`config.mk`:
```
export PLATFORM = asap7
export DESIGN_NAME = threshold_ctrl
export DESIGN_NICKNAME = d
export VERILOG_FILES = /design/src/rtl/threshold_ctrl.sv
export SDC_FILE = /design/constraint.sdc
export NUM_CORES = 1
export LEC_CHECK = 0
export BUFFER_PORTS_ARGS = -buffer_cell BUFx2_ASAP7_75t_R
export CAP_MARGIN = 20
export CORE_AREA = 1 1 16.9 17.1
export CORNER = WC
export CTS_BUF_LIST = BUFx4_ASAP7_75t_R BUFx8_ASAP7_75t_R
export DETAILED_ROUTE_END_ITERATION = 10
export DIE_AREA = 0 0 17.9 18.1
export PLACE_DENSITY = 0.48
export SYNTH_ARGS = -nofsm -noshare
export SYNTH_HDL_FRONTEND = slang
export SYNTH_SLANG_ARGS = --single-unit
export TNS_END_PERCENT = 20
```
`constraint.sdc`:
```
# times in ps, capacitances in fF
create_clock -name clk -period 800 [get_ports clk]
set_input_delay 160 -clock clk [delete_from_list [all_inputs] [get_ports clk]]
set_output_delay 160 -clock clk [all_outputs]
set_load 1 [all_outputs]
```
`src/rtl/threshold_ctrl.sv`:
```
// Edge-binarisation frame controller: registered valid/ready stage, per-frame
// statistics and threshold update. Define THRESH_HYST_EN to slew-limit adaptive updates.
module threshold_ctrl #(
    parameter int DATA_W         = 8,
    parameter int LOG2_PIX       = 16,
    parameter int DEFAULT_THRESH = 100,
    parameter int HYST_STEP      = 8
) (
    input  logic              clk,
    input  logic              rst,
    input  logic              cfg_mode,
    input  logic [DATA_W-1:0] cfg_thresh,
    input  logic [DATA_W-1:0] cfg_offset,
    input  logic              s_valid,
    output logic              s_ready,
    input  logic [DATA_W-1:0] s_data,
    input  logic              s_sof,
    input  logic              s_eof,
    output logic              m_valid,
    input  logic              m_ready,
    output logic [DATA_W-1:0] m_data,
    output logic              m_sof,
    output logic              m_eof,
    output logic [DATA_W-1:0] thresh_cur,
    output logic [DATA_W-1:0] thr_active,
    output logic              frame_done,
    output logic              frame_err
);

    localparam int SUM_W = DATA_W + LOG2_PIX + 1;
    localparam int CNT_W = LOG2_PIX + 1;
    localparam logic [CNT_W-1:0]  FRAME_PIX = {1'b1, {LOG2_PIX{1'b0}}};
    localparam logic [DATA_W-1:0] MAX_V     = '1;

    typedef enum logic [1:0] {IDLE, RUN, UPDATE} state_t;

    state_t              r_state, w_next;
    logic [SUM_W-1:0]    r_sum, w_sum_nxt;
    logic [CNT_W-1:0]    r_cnt, w_cnt_nxt;
    logic [DATA_W-1:0]   r_thr_cur, r_thr_act;
    logic                r_mv, r_ms, r_me, r_done, r_err;
    logic [DATA_W-1:0]   r_md;

    logic                w_s_ready, w_acc, w_load, w_err_nxt;
    logic [DATA_W-1:0]   w_load_thr, w_cmp_thr, w_bin;
    logic [SUM_W-1:0]    w_mean_full;
    logic [DATA_W-1:0]   w_mean, w_tgt, w_adapt, w_thr_upd;
    logic [DATA_W:0]     w_tgt_full;

    assign w_s_ready  = (r_state != UPDATE) && (!r_mv || m_ready);
    assign w_acc      = s_valid && w_s_ready;
    assign w_load_thr = cfg_mode ? r_thr_cur : cfg_thresh;
    // A sof beat is binarised against the threshold it loads, not the stale one
    assign w_cmp_thr  = s_sof ? w_load_thr : r_thr_act;
    assign w_bin      = (s_data > w_cmp_thr) ? '1 : '0;

    always_comb begin
        w_next    = r_state;
        w_sum_nxt = r_sum;
        w_cnt_nxt = r_cnt;
        w_err_nxt = 1'b0;
        w_load    = 1'b0;
        case (r_state)
            IDLE, RUN: begin
                if (w_acc) begin
                    if (s_sof) begin
                        w_load    = 1'b1;
                        w_sum_nxt = SUM_W'(s_data);
                        w_cnt_nxt = CNT_W'(1);
                        w_err_nxt = (r_state == RUN);
                        w_next    = RUN;
                    end else if (r_state == RUN) begin
                        w_sum_nxt = r_sum + SUM_W'(s_data);
                        w_cnt_nxt = r_cnt + CNT_W'(1);
                    end else begin
                        w_err_nxt = 1'b1;
                    end
                    if (s_eof && (s_sof || r_state == RUN)) begin
                        w_next = UPDATE;
                        if (w_cnt_nxt != FRAME_PIX) w_err_nxt = 1'b1;
                    end
                end
            end
            UPDATE:  w_next = IDLE;
            default: w_next = IDLE;
        endcase
    end

    assign w_mean_full = r_sum >> LOG2_PIX;
    assign w_mean      = (w_mean_full > SUM_W'(MAX_V)) ? MAX_V : w_mean_full[DATA_W-1:0];
    assign w_tgt_full  = {1'b0, w_mean} + {1'b0, cfg_offset};
    assign w_tgt       = w_tgt_full[DATA_W] ? MAX_V : w_tgt_full[DATA_W-1:0];

`ifdef THRESH_HYST_EN
    localparam logic [DATA_W-1:0] HYST_V = DATA_W'(HYST_STEP);
    logic [DATA_W:0]   w_hi_full;
    logic [DATA_W-1:0] w_hi, w_lo;

    // Window bounds saturate instead of wrapping near 0 and all-ones
    assign w_hi_full = {1'b0, r_thr_cur} + {1'b0, HYST_V};
    assign w_hi      = w_hi_full[DATA_W] ? MAX_V : w_hi_full[DATA_W-1:0];
    assign w_lo      = (r_thr_cur >= HYST_V) ? (r_thr_cur - HYST_V) : '0;
    assign w_adapt   = (w_tgt > w_hi) ? w_hi : ((w_tgt < w_lo) ? w_lo : w_tgt);
`else
    assign w_adapt   = w_tgt;
`endif

    assign w_thr_upd = cfg_mode ? w_adapt : cfg_thresh;

    always_ff @(posedge clk) begin
        if (rst) begin
            r_state   <= IDLE;
            r_sum     <= '0;
            r_cnt     <= '0;
            r_thr_cur <= DATA_W'(DEFAULT_THRESH);
            r_thr_act <= DATA_W'(DEFAULT_THRESH);
            r_mv      <= 1'b0;
            r_md      <= '0;
            r_ms      <= 1'b0;
            r_me      <= 1'b0;
            r_done    <= 1'b0;
            r_err     <= 1'b0;
        end else begin
            r_state <= w_next;
            r_sum   <= w_sum_nxt;
            r_cnt   <= w_cnt_nxt;
            r_err   <= w_err_nxt;
            r_done  <= (r_state == UPDATE);
            if (w_load) r_thr_act <= w_load_thr;
            if (r_state == UPDATE) r_thr_cur <= w_thr_upd;
            if (w_acc) begin
                r_mv <= 1'b1;
                r_md <= w_bin;
                r_ms <= s_sof;
                r_me <= s_eof;
            end else if (m_ready) begin
                r_mv <= 1'b0;
            end
        end
    end

    assign s_ready    = w_s_ready;
    assign m_valid    = r_mv;
    assign m_data     = r_md;
    assign m_sof      = r_ms;
    assign m_eof      = r_me;
    assign thresh_cur = r_thr_cur;
    assign thr_active = r_thr_act;
    assign frame_done = r_done;
    assign frame_err  = r_err;

endmodule

```
==> impl_metrics.env, run 1 <==
export IMPL_ios=61
export IMPL_first_pass_iters=4
export IMPL_fin_cells=783
export IMPL_core_um2=252.0
export IMPL_drt_wirelength_per_cell_um=2.115
export IMPL_clock_skew_ps=8.269
export IMPL_grtUsageTotal_pct=6.297
export IMPL_startpoint="r_sum[0]"
export IMPL_cts_buffers=9
export IMPL_dp_hpwl_um=1266
export IMPL_ys_ff_latch=66
export IMPL_ys_top_cells_by_area="DFFHQNx1 (26%), NAND2x1 (7.5%), OR3x1 (4.8%), BUFx2 (4.7%), OA21x2 (4.7%)"
export IMPL_fp_dieW_um=17.90
export IMPL_hold_depth=1
export IMPL_power_density_nw_per_um2=2218
export IMPL_antenna_cells=0
export IMPL_setup_viol=0
export IMPL_insertion_delay_ps=94
export IMPL_rrSetupSlack_ps=121
export IMPL_clk_pin_slew_ps=34
export IMPL_avgSynthCellArea_um2=0.1174
export IMPL_crit_chain="INVx1, AND2x2, FAx1, INVx1, MAJx2, AO221x1, AOI22x1, OR5x1, OR4x1, XOR2x2, AND2x2"
export IMPL_seq_area_frac_synth_pct=25.85
export IMPL_syn_area_um2=74.46
export IMPL_wl_m4_um=84
export IMPL_m2_length_um=706
export IMPL_drt_iter0_drc=102
export IMPL_hold_viol=0
export IMPL_synthDistinctLibCells=46
export IMPL_async_flop_share_pct=0
export IMPL_synth_fp_nets=668
export IMPL_reg2regPathDepth=11
export IMPL_post_cts_resized_instances=0
export IMPL_die_h_um=18.10
export IMPL_clock_sinks=66
export IMPL_r2r_end="r_sum[18]"
export IMPL_ys_dominant_reg_cell="DFFHQNx1"
export IMPL_slowest_delay_ps=100
export IMPL_ys_warn_count=1
export IMPL_dp_cells=767
export IMPL_yosysTopAreaCellShare_pct=25.85
export IMPL_worst_pin_slew_ps=227.5
export IMPL_drive_gt1_share_pct=36.09
export IMPL_maxSlewHeadroom_pct=28.90
export IMPL_synth_comb_area_leader="compound AO/OA/AOI/OAI gates"
export IMPL_cp_max_fo=8
export IMPL_critical_path_class="reg2reg"
export IMPL_wl_m3_um=826
export IMPL_overflow=0
export IMPL_rsz0062_at_grt="no"
export IMPL_reg2reg_from="r_sum[0]"
export IMPL_fmax_mhz=1473
export IMPL_tns_ps=0
export IMPL_drv_slew=0
export IMPL_postCtsHoldBufs=0
export IMPL_min_period_over_period_pct=84.84
export IMPL_die_area_um2=324.0
export IMPL_holdCritPathClass="reg2reg"
export IMPL_cts_setup_buffers=0
export IMPL_post_synth_inst_count=634
export IMPL_root_buffer="BUFx4"
export IMPL_cts_tree="done"
export IMPL_grt_pass1_wl_um=2646
export IMPL_crit_required_ps=874
export IMPL_vias_per_cell=7.157
export IMPL_whs_ps=90.83
export IMPL_synth_compound_area_share_pct=29.72
export IMPL_antenna_left=0
export IMPL_status="finished clean"
export IMPL_synth_xor_area_share_pct=4.993
export IMPL_initial_utilization_pct=29.54
export IMPL_h_tree_depth=3
export IMPL_yosysTopAreaCell="DFFHQNx1"
export IMPL_hp_start="thr_active[7]"
export IMPL_placed_cell_area_um2=78.80
export IMPL_peakVddDrop_mv=0.6333
export IMPL_p_leak_nw=959.8
export IMPL_drt_total_wl_um=1656
export IMPL_final_util_pct=31.91
export IMPL_clk_path_buf_depth=2
export IMPL_grt_max_degree=24
export IMPL_syn2layout_area_growth_pct=8.009
export IMPL_worstPathArrival_ps=752
export IMPL_num_rows=59
export IMPL_nNetsFinal=694
export IMPL_holdPathEnd="thr_active[7]"
export IMPL_slowest_stage="OR4x1"
export IMPL_grt_pass1_vias=5335
export IMPL_vias=5604
export IMPL_synthAdderAreaFrac_pct=1.351
export IMPL_maxCapViolCount=0
export IMPL_synthSimpleGateAreaFrac_pct=28.02
export IMPL_gp_congestion=0.5494
export IMPL_fin_crit_ps=678.7
export IMPL_critPathCaptureType="flip-flop"
export IMPL_numPortBuffers=60
export IMPL_postLayoutCellArea_um2=80.42
export IMPL_drc_errors=0
export IMPL_cp_start_kind="flip-flop"
==> logic make-up (layout without fill, tap and decap cells) <==
logic type | Yosys count | after routing
AND/OR/NAND/NOR | 227 | 227
AO/OA/AOI/OAI | 183 | 183
buffers and inverters | 129 | 160
flip-flops | 66 | 66
XOR/XNOR | 23 | 23
adder cells (fa/ha/maj) | 6 | 6
==> metal layers <==
layer | GRT usage [%] | up-vias | part of all wire [%]
M2 | 14.34 | 3101 | 43
M7 | 0 | - | 0
M5 | 1.574 | 0 | 2.3
M1 | - | 2242 | -
M3 | 12.99 | 217 | 50
M4 | 1.650 | 44 | 5.1
M6 | 0 | 0 | 0
==> metrics by stage <==
stage | setup slack (ps) | power (mW)
finish | 121.3 | 0.1784
global route | 97.28 | 0.1844
CTS | 123.6 | 0.1798
detailed placement | 43.09 | 0.1278
global placement | 49.96 | 0.1276
floorplan | 109.7 | 0.1208
==> worst max-delay path: cells and delay by family (launching register included) <==
family / cells / cell delay [ps]
fa+ha+maj: 2 / 87
buf+inv: 2 / 59
flops: 1 / 97
compound gates: 2 / 95
simple gates: 4 / 250
xor+xnor: 1 / 67
==> layout make-up <==
cell class / count / area, µm²
tap: 118 / 3.441
timing repair buffer: 69 / 5.030
sequential: 66 / 19.25
clock buffer: 12 / 1.298
fill: 1247 / 171.6
multi-input combinational: 439 / 47.72
inverter: 75 / 3.368
clock inverter: 4 / 0.3208
==> worst max-delay path by stage <==
stage	cells past startpoint	slack, ps	to
3_3_place_gp	11	50	r_sum[18]
6_report	11	121	r_sum[18]
4_1_cts	11	124	r_sum[18]
5_1_grt	11	97	r_sum[18]
3_5_place_dp	11	43	r_sum[18]
2_1_floorplan	11	110	r_sum[18]
==> placed cells by master, fill, tap and decap left out, drive strengths merged, types with 20 or more instances in the layout <==
| cell | synthesis | layout |
|---|---|---|
| XNOR2 | 20 | 20 |
| DFFHQN | 66 | 66 |
| AND3 | 25 | 25 |
| OR3 | 41 | 41 |
| NAND2 | 64 | 64 |
| OA211 | 24 | 24 |
| BUF | 54 | 81 |
| OA21 | 34 | 34 |
| AND2 | 32 | 32 |
| INV | 75 | 79 |
| AO21 | 39 | 39 |
==> report_power, final <==
group | switching, mW | internal [mW]
sequential | 0.00199 | 0.0796
combinational | 0.0225 | 0.0196
clock | 0.0294 | 0.0243
total | 0.0539 | 0.124
==> sequential cells by signal, indices dropped and copies added, names as in the netlist <==
register,count
r_sum,25
m_eof,1
m_sof,1
thresh_cur,8
r_state,2
frame_done,1
m_data,1
frame_err,1
thr_active,8
r_cnt,17
m_valid,1
==> synth_stat cells (3+ instances only) <==
| cell | count |
|---|---|
| AND2x2 | 31 |
| AND3x1 | 22 |
| AND3x2 | 3 |
| AND4x1 | 4 |
| AO21x1 | 39 |
| AO221x1 | 10 |
| AO22x1 | 6 |
| AO31x2 | 8 |
| AO32x1 | 7 |
| AOI211x1 | 6 |
| AOI21x1 | 18 |
| AOI22x1 | 3 |
| BUFx2 | 48 |
| BUFx3 | 4 |
| DFFHQNx1 | 66 |
| FAx1 | 3 |
| INVx1 | 71 |
| INVx2 | 3 |
| MAJx2 | 3 |
| NAND2x1 | 64 |
| NAND3x1 | 3 |
| NOR2x1 | 17 |
| OA211x2 | 24 |
| OA21x2 | 34 |
| OA22x2 | 3 |
| OAI21x1 | 17 |
| OR2x2 | 13 |
| OR3x1 | 41 |
| OR4x1 | 15 |
| OR4x2 | 3 |
| OR5x1 | 7 |
| XNOR2x2 | 18 |
| XOR2x2 | 3 |
(Power assumes the default switching activity.)
==> run 2: changes to the inputs <==
--- a/config.mk
+++ b/config.mk
@@ -12,7 +12,7 @@
 export CTS_BUF_LIST = BUFx4_ASAP7_75t_R BUFx8_ASAP7_75t_R
 export DETAILED_ROUTE_END_ITERATION = 10
 export DIE_AREA = 0 0 17.9 18.1
-export PLACE_DENSITY = 0.48
+export PLACE_DENSITY = 0.5
 export SYNTH_ARGS = -nofsm -noshare
 export SYNTH_HDL_FRONTEND = slang
 export SYNTH_SLANG_ARGS = --single-unit
==> constraint.sdc (replaced) <==
# times in ps, capacitances in fF
create_clock -name clk -period 610 [get_ports clk]
set_input_delay 122 -clock clk [delete_from_list [all_inputs] [get_ports clk]]
set_output_delay 122 -clock clk [all_outputs]
set_load 1 [all_outputs]
==> run 2 against run 1 <==
  * Clock power increased by 22%
  * Highest routed layer unchanged
  * Register-to-register slack got worse by 130 ps
  * Setup slack got worse by 130 ps
  * Combinational power increased by 40%
  * Sequential power increased by 31%
  * Via count increased by 3.8%
  * Largest power group unchanged
  * Worst hold slack got worse by 18 ps
  * Clock skew decreased by 1.3 ps
  * The flow now finishes with violations (negative setup slack)
  * Sequential cell count unchanged
  * Core utilization increased by 1.2 points
==> impl_metrics.env, run 2 (synthesis gave the netlist of run 1 again) <==
export IMPL_rrSetupSlack_ps=-5
export IMPL_total_power_mw=0.2325
export IMPL_hold_viol=0
export IMPL_worst_path_stages=11
export IMPL_violations="negative setup slack"
export IMPL_vias_per_cell=7.062
export IMPL_pwr_share_seq_pct=46.1
export IMPL_antenna_left=0
export IMPL_reg_top3="r_sum x25, r_cnt x17"
export IMPL_largest_register_ffs=25
export IMPL_tns_ps=-22.36
export IMPL_drv_slew=0
export IMPL_first_pass_iters=4
export IMPL_gp_congestion=0.5553
export IMPL_p_int_mw=0.1616
export IMPL_slowest_stage="DFFHQNx1"
export IMPL_root_buffer="BUFx4"
export IMPL_swShare_pct=30.04
export IMPL_p_clk_share_pct=28.2
export IMPL_fp_dieW_um=17.90
export IMPL_setup_slack_ps=-5.273
export IMPL_die_h_um=18.10
export IMPL_h_tree_depth=3
export IMPL_postCtsHoldBufs=0
export IMPL_critical_path_class="reg2reg"
export IMPL_startpoint="r_sum[24]"
export IMPL_power_density_nw_per_um2=2786
export IMPL_drt_wirelength_per_cell_um=2.118
export IMPL_rsz0062_at_grt="yes"
export IMPL_antenna_cells=0
export IMPL_final_common_cell="BUFx2"
export IMPL_ios=61
export IMPL_top_register="r_sum"
export IMPL_clock_sinks=66
export IMPL_vias=5819
export IMPL_final_cell_mix="BUFx2 (106), INVx1 (69), DFFHQNx1 (66)"
export IMPL_critPathCaptureType="flip-flop"
export IMPL_critPathTopFamily="compound AO/OA/AOI/OAI gates"
export IMPL_cts_buffers=9
export IMPL_grt_pass1_wl_um=2729
export IMPL_p_leak_nw=1022
export IMPL_dp_hpwl_um=1342
export IMPL_nNetsFinal=736
export IMPL_p_sw_mw=0.06984
export IMPL_use_m2_pct=14.66
export IMPL_numPortBuffers=60
export IMPL_drt_total_wl_um=1745
export IMPL_num_rows=59
export IMPL_grt_max_degree=24
export IMPL_crit_chain="AND2x2, FAx1, INVx1, FAx1, INVx1, AO21x1, AO22x1, AO32x1, XNOR2x2, OR3x1, AO221x1"
export IMPL_whs_ps=72.65
export IMPL_initial_utilization_pct=29.54
export IMPL_drc_errors=0
export IMPL_drt_iter0_drc=171
export IMPL_postLayoutCellArea_um2=83.46
export IMPL_fin_crit_ps=615.3
export IMPL_drive_gt1_share_pct=39.94
export IMPL_multiInputGateArea_um2=47.72
export IMPL_placed_cell_area_um2=81.72
export IMPL_grt_use_m4_pct=1.626
export IMPL_cp_start_kind="flip-flop"
export IMPL_clk_path_buf_depth=2
export IMPL_p_comb_share_pct=25.7
export IMPL_syn2layout_area_growth_pct=12.08
export IMPL_grtUsagem3_pct=13.79
export IMPL_setup_viol=6
export IMPL_overflow=0
export IMPL_slowest_delay_ps=108
export IMPL_worst_pin_slew_ps=221.9
export IMPL_insertion_delay_ps=92
export IMPL_status="finished with violations"
export IMPL_hp_start="s_eof"
export IMPL_holdCritPathClass="in2reg"
export IMPL_fillCellCount=1214
export IMPL_grtUsageTotal_pct=6.512
export IMPL_grt_busiest_layer="M2"
export IMPL_path_buf_inv=2
export IMPL_reg2reg_from="r_sum[24]"
export IMPL_reg2regPathDepth=11
export IMPL_fmax_mhz=1625
export IMPL_clock_skew_ps=6.995
export IMPL_maxCapViolCount=0
export IMPL_grt_pass1_vias=5450
export IMPL_core_um2=252.0
export IMPL_cts_tree="done"
export IMPL_hold_depth=3
export IMPL_cp_max_fo=4
export IMPL_clk_pin_slew_ps=34
export IMPL_crit_required_ps=700
export IMPL_seqCellArea_um2=19.25
export IMPL_die_area_um2=324.0
export IMPL_maxSlewHeadroom_pct=30.64
export IMPL_min_period_over_period_pct=100.9
export IMPL_worstPathArrival_ps=706
export IMPL_peakVddDrop_mv=0.8735
[run 2: cell count changes in the layout (fill, tap and decap cells not counted)]
cell | previous run | this run
BUFx2 | 69 | 106
INVx1 | 70 | 69
BUFx4 | 11 | 12
BUFx5 | 0 | 1
BUFx3 | 0 | 4
BUFx8 | 1 | 0
INVx4 | 1 | 0
INVx3 | 2 | 3
[run 2: routing by layer]
metal,wire [µm],share of wire [%]
M2,719,41
M7,0,0
M5,43,2.5
M3,892,51
M6,0,0
M4,89,5.1
[run 2: cell type report]
class / count / area share [%]
multi-input cells: 439 / 57.18
flip-flops and latches: 66 / 23.06
inverters: 75 / 4.106
repair buffers: 111 / 9.818
clock buffers: 12 / 1.468
clock inverters: 3 / 0.2446
well taps: 118 / 4.123
[run 2: worst paths after layout]
check | to
setup reg to reg | thresh_cur[5]
hold / removal | r_state[0]
hold reg to reg | thr_active[7]
setup / recovery | thresh_cur[5]
[run 2: worst reg2reg max path: stages (launching register included)]
cell and delay [ps]:
DFFHQNx1 108, AND2x2 50, FAx1 63, INVx1 45, FAx1 51, INVx1 30, AO21x1 34, AO22x1 38
AO32x1 60, XNOR2x2 48, OR3x1 44, AO221x1 43
[run 2: per-stage QoR]
step                utilization [%]  instances  setup slack (ps)
floorplan                         -        634            -42.30
global placement              32.42        805            -67.01
detailed placement            32.42        805            -67.24
CTS                           33.05        822            -20.52
global route                  33.11        824            -26.19
finish                        33.11        824            -5.273
[run 2: repair_timing]
action / in CTS / in global routing
endpoints found under the hold margin: 0 / 0
endpoints found under the setup margin: 10 / 16
setup buffers: 2 / 2
gates resized for setup: 0 / 1
pin swaps: 10 / 6
[run 2: power groups by stage]
| stage | clock network [mW] | logic, mW | registers (mW) |
|---|---|---|---|
| finish | 0.0655 | 0.0599 | 0.107 |
| global route | 0.0705 | 0.0629 | 0.107 |
| CTS | 0.0667 | 0.0599 | 0.107 |
| detailed placement | 0 | 0.0593 | 0.111 |
| global placement | 0 | 0.0591 | 0.111 |
| floorplan | 0 | 0.0475 | 0.111 |
==> run 3: changes to the inputs <==
--- a/config.mk
+++ b/config.mk
@@ -12,7 +12,7 @@
 export CTS_BUF_LIST = BUFx4_ASAP7_75t_R BUFx8_ASAP7_75t_R
 export DETAILED_ROUTE_END_ITERATION = 10
 export DIE_AREA = 0 0 17.9 18.1
-export PLACE_DENSITY = 0.5
+export PLACE_DENSITY = 0.49
 export SYNTH_ARGS = -nofsm -noshare
 export SYNTH_HDL_FRONTEND = slang
 export SYNTH_SLANG_ARGS = --single-unit
==> run 3 against run 2 <==
  * The run still ends with negative setup slack unresolved
  * First-iteration DRC count down 23%
  * Non-clock buffer count rose by 1
  * Worst hold slack improved by 2.7 ps
  * Global-route usage increased by 0.088 points
  * Power about the same
  * Setup slack worse by 5.8 ps
  * Core utilization about the same
  * Combinational power about the same
  * Register-to-register slack got worse by 6 ps
  * Sequential share of layout area hardly changed
  * Via count is 0.57% higher
  * Clock skew is 1.2 ps lower
  * Critical endpoint unchanged
==> impl_metrics.env, run 3 (synthesis gave the netlist of run 1 again) <==
export IMPL_rsz0062_at_grt="yes"
export IMPL_fmax_mhz=1610
export IMPL_nNetsFinal=737
export IMPL_clock_sinks=66
export IMPL_postLayoutCellArea_um2=83.47
export IMPL_antenna_left=0
export IMPL_grt_max_degree=24
export IMPL_num_rows=59
export IMPL_vias_per_cell=7.102
export IMPL_grt_use_m4_pct=1.807
export IMPL_grt_pass1_vias=5501
export IMPL_p_leak_nw=1022
export IMPL_clock_skew_ps=5.837
export IMPL_cp_start_kind="flip-flop"
export IMPL_die_h_um=18.10
export IMPL_die_area_um2=324.0
export IMPL_holdCritPathClass="in2reg"
export IMPL_h_tree_depth=3
export IMPL_clk_path_buf_depth=2
export IMPL_drt_wirelength_per_cell_um=2.149
export IMPL_root_buffer="BUFx4"
export IMPL_syn2layout_area_growth_pct=12.10
export IMPL_placed_cell_area_um2=81.75
export IMPL_drive_gt1_share_pct=39.94
export IMPL_vias=5852
export IMPL_multiInputGateArea_um2=47.72
export IMPL_core_um2=252.0
export IMPL_gp_congestion=0.5496
export IMPL_min_period_over_period_pct=101.8
export IMPL_top_register="r_sum"
export IMPL_maxSlewHeadroom_pct=29.66
export IMPL_antenna_cells=0
export IMPL_fillCellCount=1239
export IMPL_numPortBuffers=60
export IMPL_final_cell_mix="BUFx2 (107), INVx1 (69), DFFHQNx1 (66)"
export IMPL_peakVddDrop_mv=0.8338
export IMPL_drc_errors=0
export IMPL_cts_tree="done"
export IMPL_use_m2_pct=13.93
export IMPL_setup_slack_ps=-11.04
export IMPL_violations="negative setup slack"
export IMPL_ios=61
export IMPL_grt_pass1_wl_um=2739
export IMPL_status="finished with violations"
export IMPL_clk_pin_slew_ps=33
export IMPL_grtUsagem3_pct=14.68
export IMPL_hold_viol=0
export IMPL_initial_utilization_pct=29.54
export IMPL_grtUsageTotal_pct=6.600
export IMPL_dp_hpwl_um=1360
export IMPL_crit_required_ps=701
export IMPL_seqCellArea_um2=19.25
export IMPL_cp_max_fo=4
export IMPL_fin_crit_ps=621.0
export IMPL_overflow=0
export IMPL_setup_viol=5
export IMPL_insertion_delay_ps=92
export IMPL_fp_dieW_um=17.90
export IMPL_reg_top3="r_sum x25, r_cnt x17"
export IMPL_worst_pin_slew_ps=225.1
export IMPL_total_power_mw=0.2323
export IMPL_first_pass_iters=3
export IMPL_drv_slew=0
export IMPL_grt_busiest_layer="M3"
export IMPL_largest_register_ffs=25
export IMPL_final_common_cell="BUFx2"
export IMPL_critical_path_class="reg2reg"
export IMPL_worstPathArrival_ps=712
export IMPL_drt_total_wl_um=1771
export IMPL_critPathCaptureType="flip-flop"
export IMPL_power_density_nw_per_um2=2783
export IMPL_cts_buffers=9
export IMPL_drt_iter0_drc=131
export IMPL_preCtsSetupSlack_ps=-49.59
export IMPL_maxCapViolCount=0
==> run 3: cell count changes in the layout (fill, tap and decap cells not counted) <==
cell,before,now
BUFx4,12,10
INVx3,3,1
BUFx2,106,107
BUFx3,4,5
BUFx5,1,0
BUFx8,0,1
INVx2,5,6
INVx4,0,1
==> run 3: critical path, cell delays in order, from the launching register on <==
cell,delay [ps]
DFFHQNx1,111
AND2x2,53
FAx1,60
INVx1,46
FAx1,49
INVx1,28
AO21x1,35
AO22x1,39
AO32x1,61
XNOR2x2,48
OR3x1,44
AO221x1,44
==> run 3: path summary, 6_finish.rpt <==
check | startpoint | endpoint | slack [ps] | cells past startpoint
min reg2reg | thr_active[7] | thr_active[7] | 94 | 1
max | r_sum[24] | thresh_cur[5] | -11 | 11
max reg2reg | r_sum[24] | thresh_cur[5] | -11 | 11
min | s_eof | r_state[0] | 75 | 3
==> run 3: area by class of cell <==
type,count,area share [%]
timing repair buffer,112,9.869
clock buffer,11,1.432
clock inverter,3,0.2445
inverter,75,4.105
sequential,66,23.06
multi-input combinational,439,57.17
tap,118,4.122
==> run 3: repair_timing <==
| item | in CTS | in global routing |
|---|---|---|
| resized for setup | 2 | 0 |
| hold buffers | 0 | 0 |
| setup buffers | 1 | 3 |
| endpoints found under the setup margin | 8 | 17 |
| cloned | 0 | 0 |
| pin swaps | 3 | 8 |
==> run 3: layer usage <==
layer	part of all wire [%]	vias to the layer above	routed length, µm
M1	-	2327	-
M2	39	3230	690
M3	53	242	935
M4	5.8	53	102
M5	2.4	0	42
M6	0	0	0
M7	0	-	0
==> run 3: through the flow <==
step / cells / util, % / TNS, ps / hold slack (ps)
global route: 824 / 33.12 / -188.6 / 70.26
global placement: 806 / 32.43 / -409.3 / 91.69
CTS: 821 / 33.03 / -13.78 / 72.34
detailed placement: 806 / 32.43 / -486.3 / 91.93
finish: 824 / 33.12 / -25.94 / 75.35
floorplan: 634 / - / -155.6 / 86.71
==> run 3: report_power, final <==
part	internal [mW]	switching (mW)	leakage (nW)
sequential	0.104	0.00229	174
clock	0.0286	0.0367	22.6
combinational	0.0281	0.0311	825
total	0.161	0.0701	1020
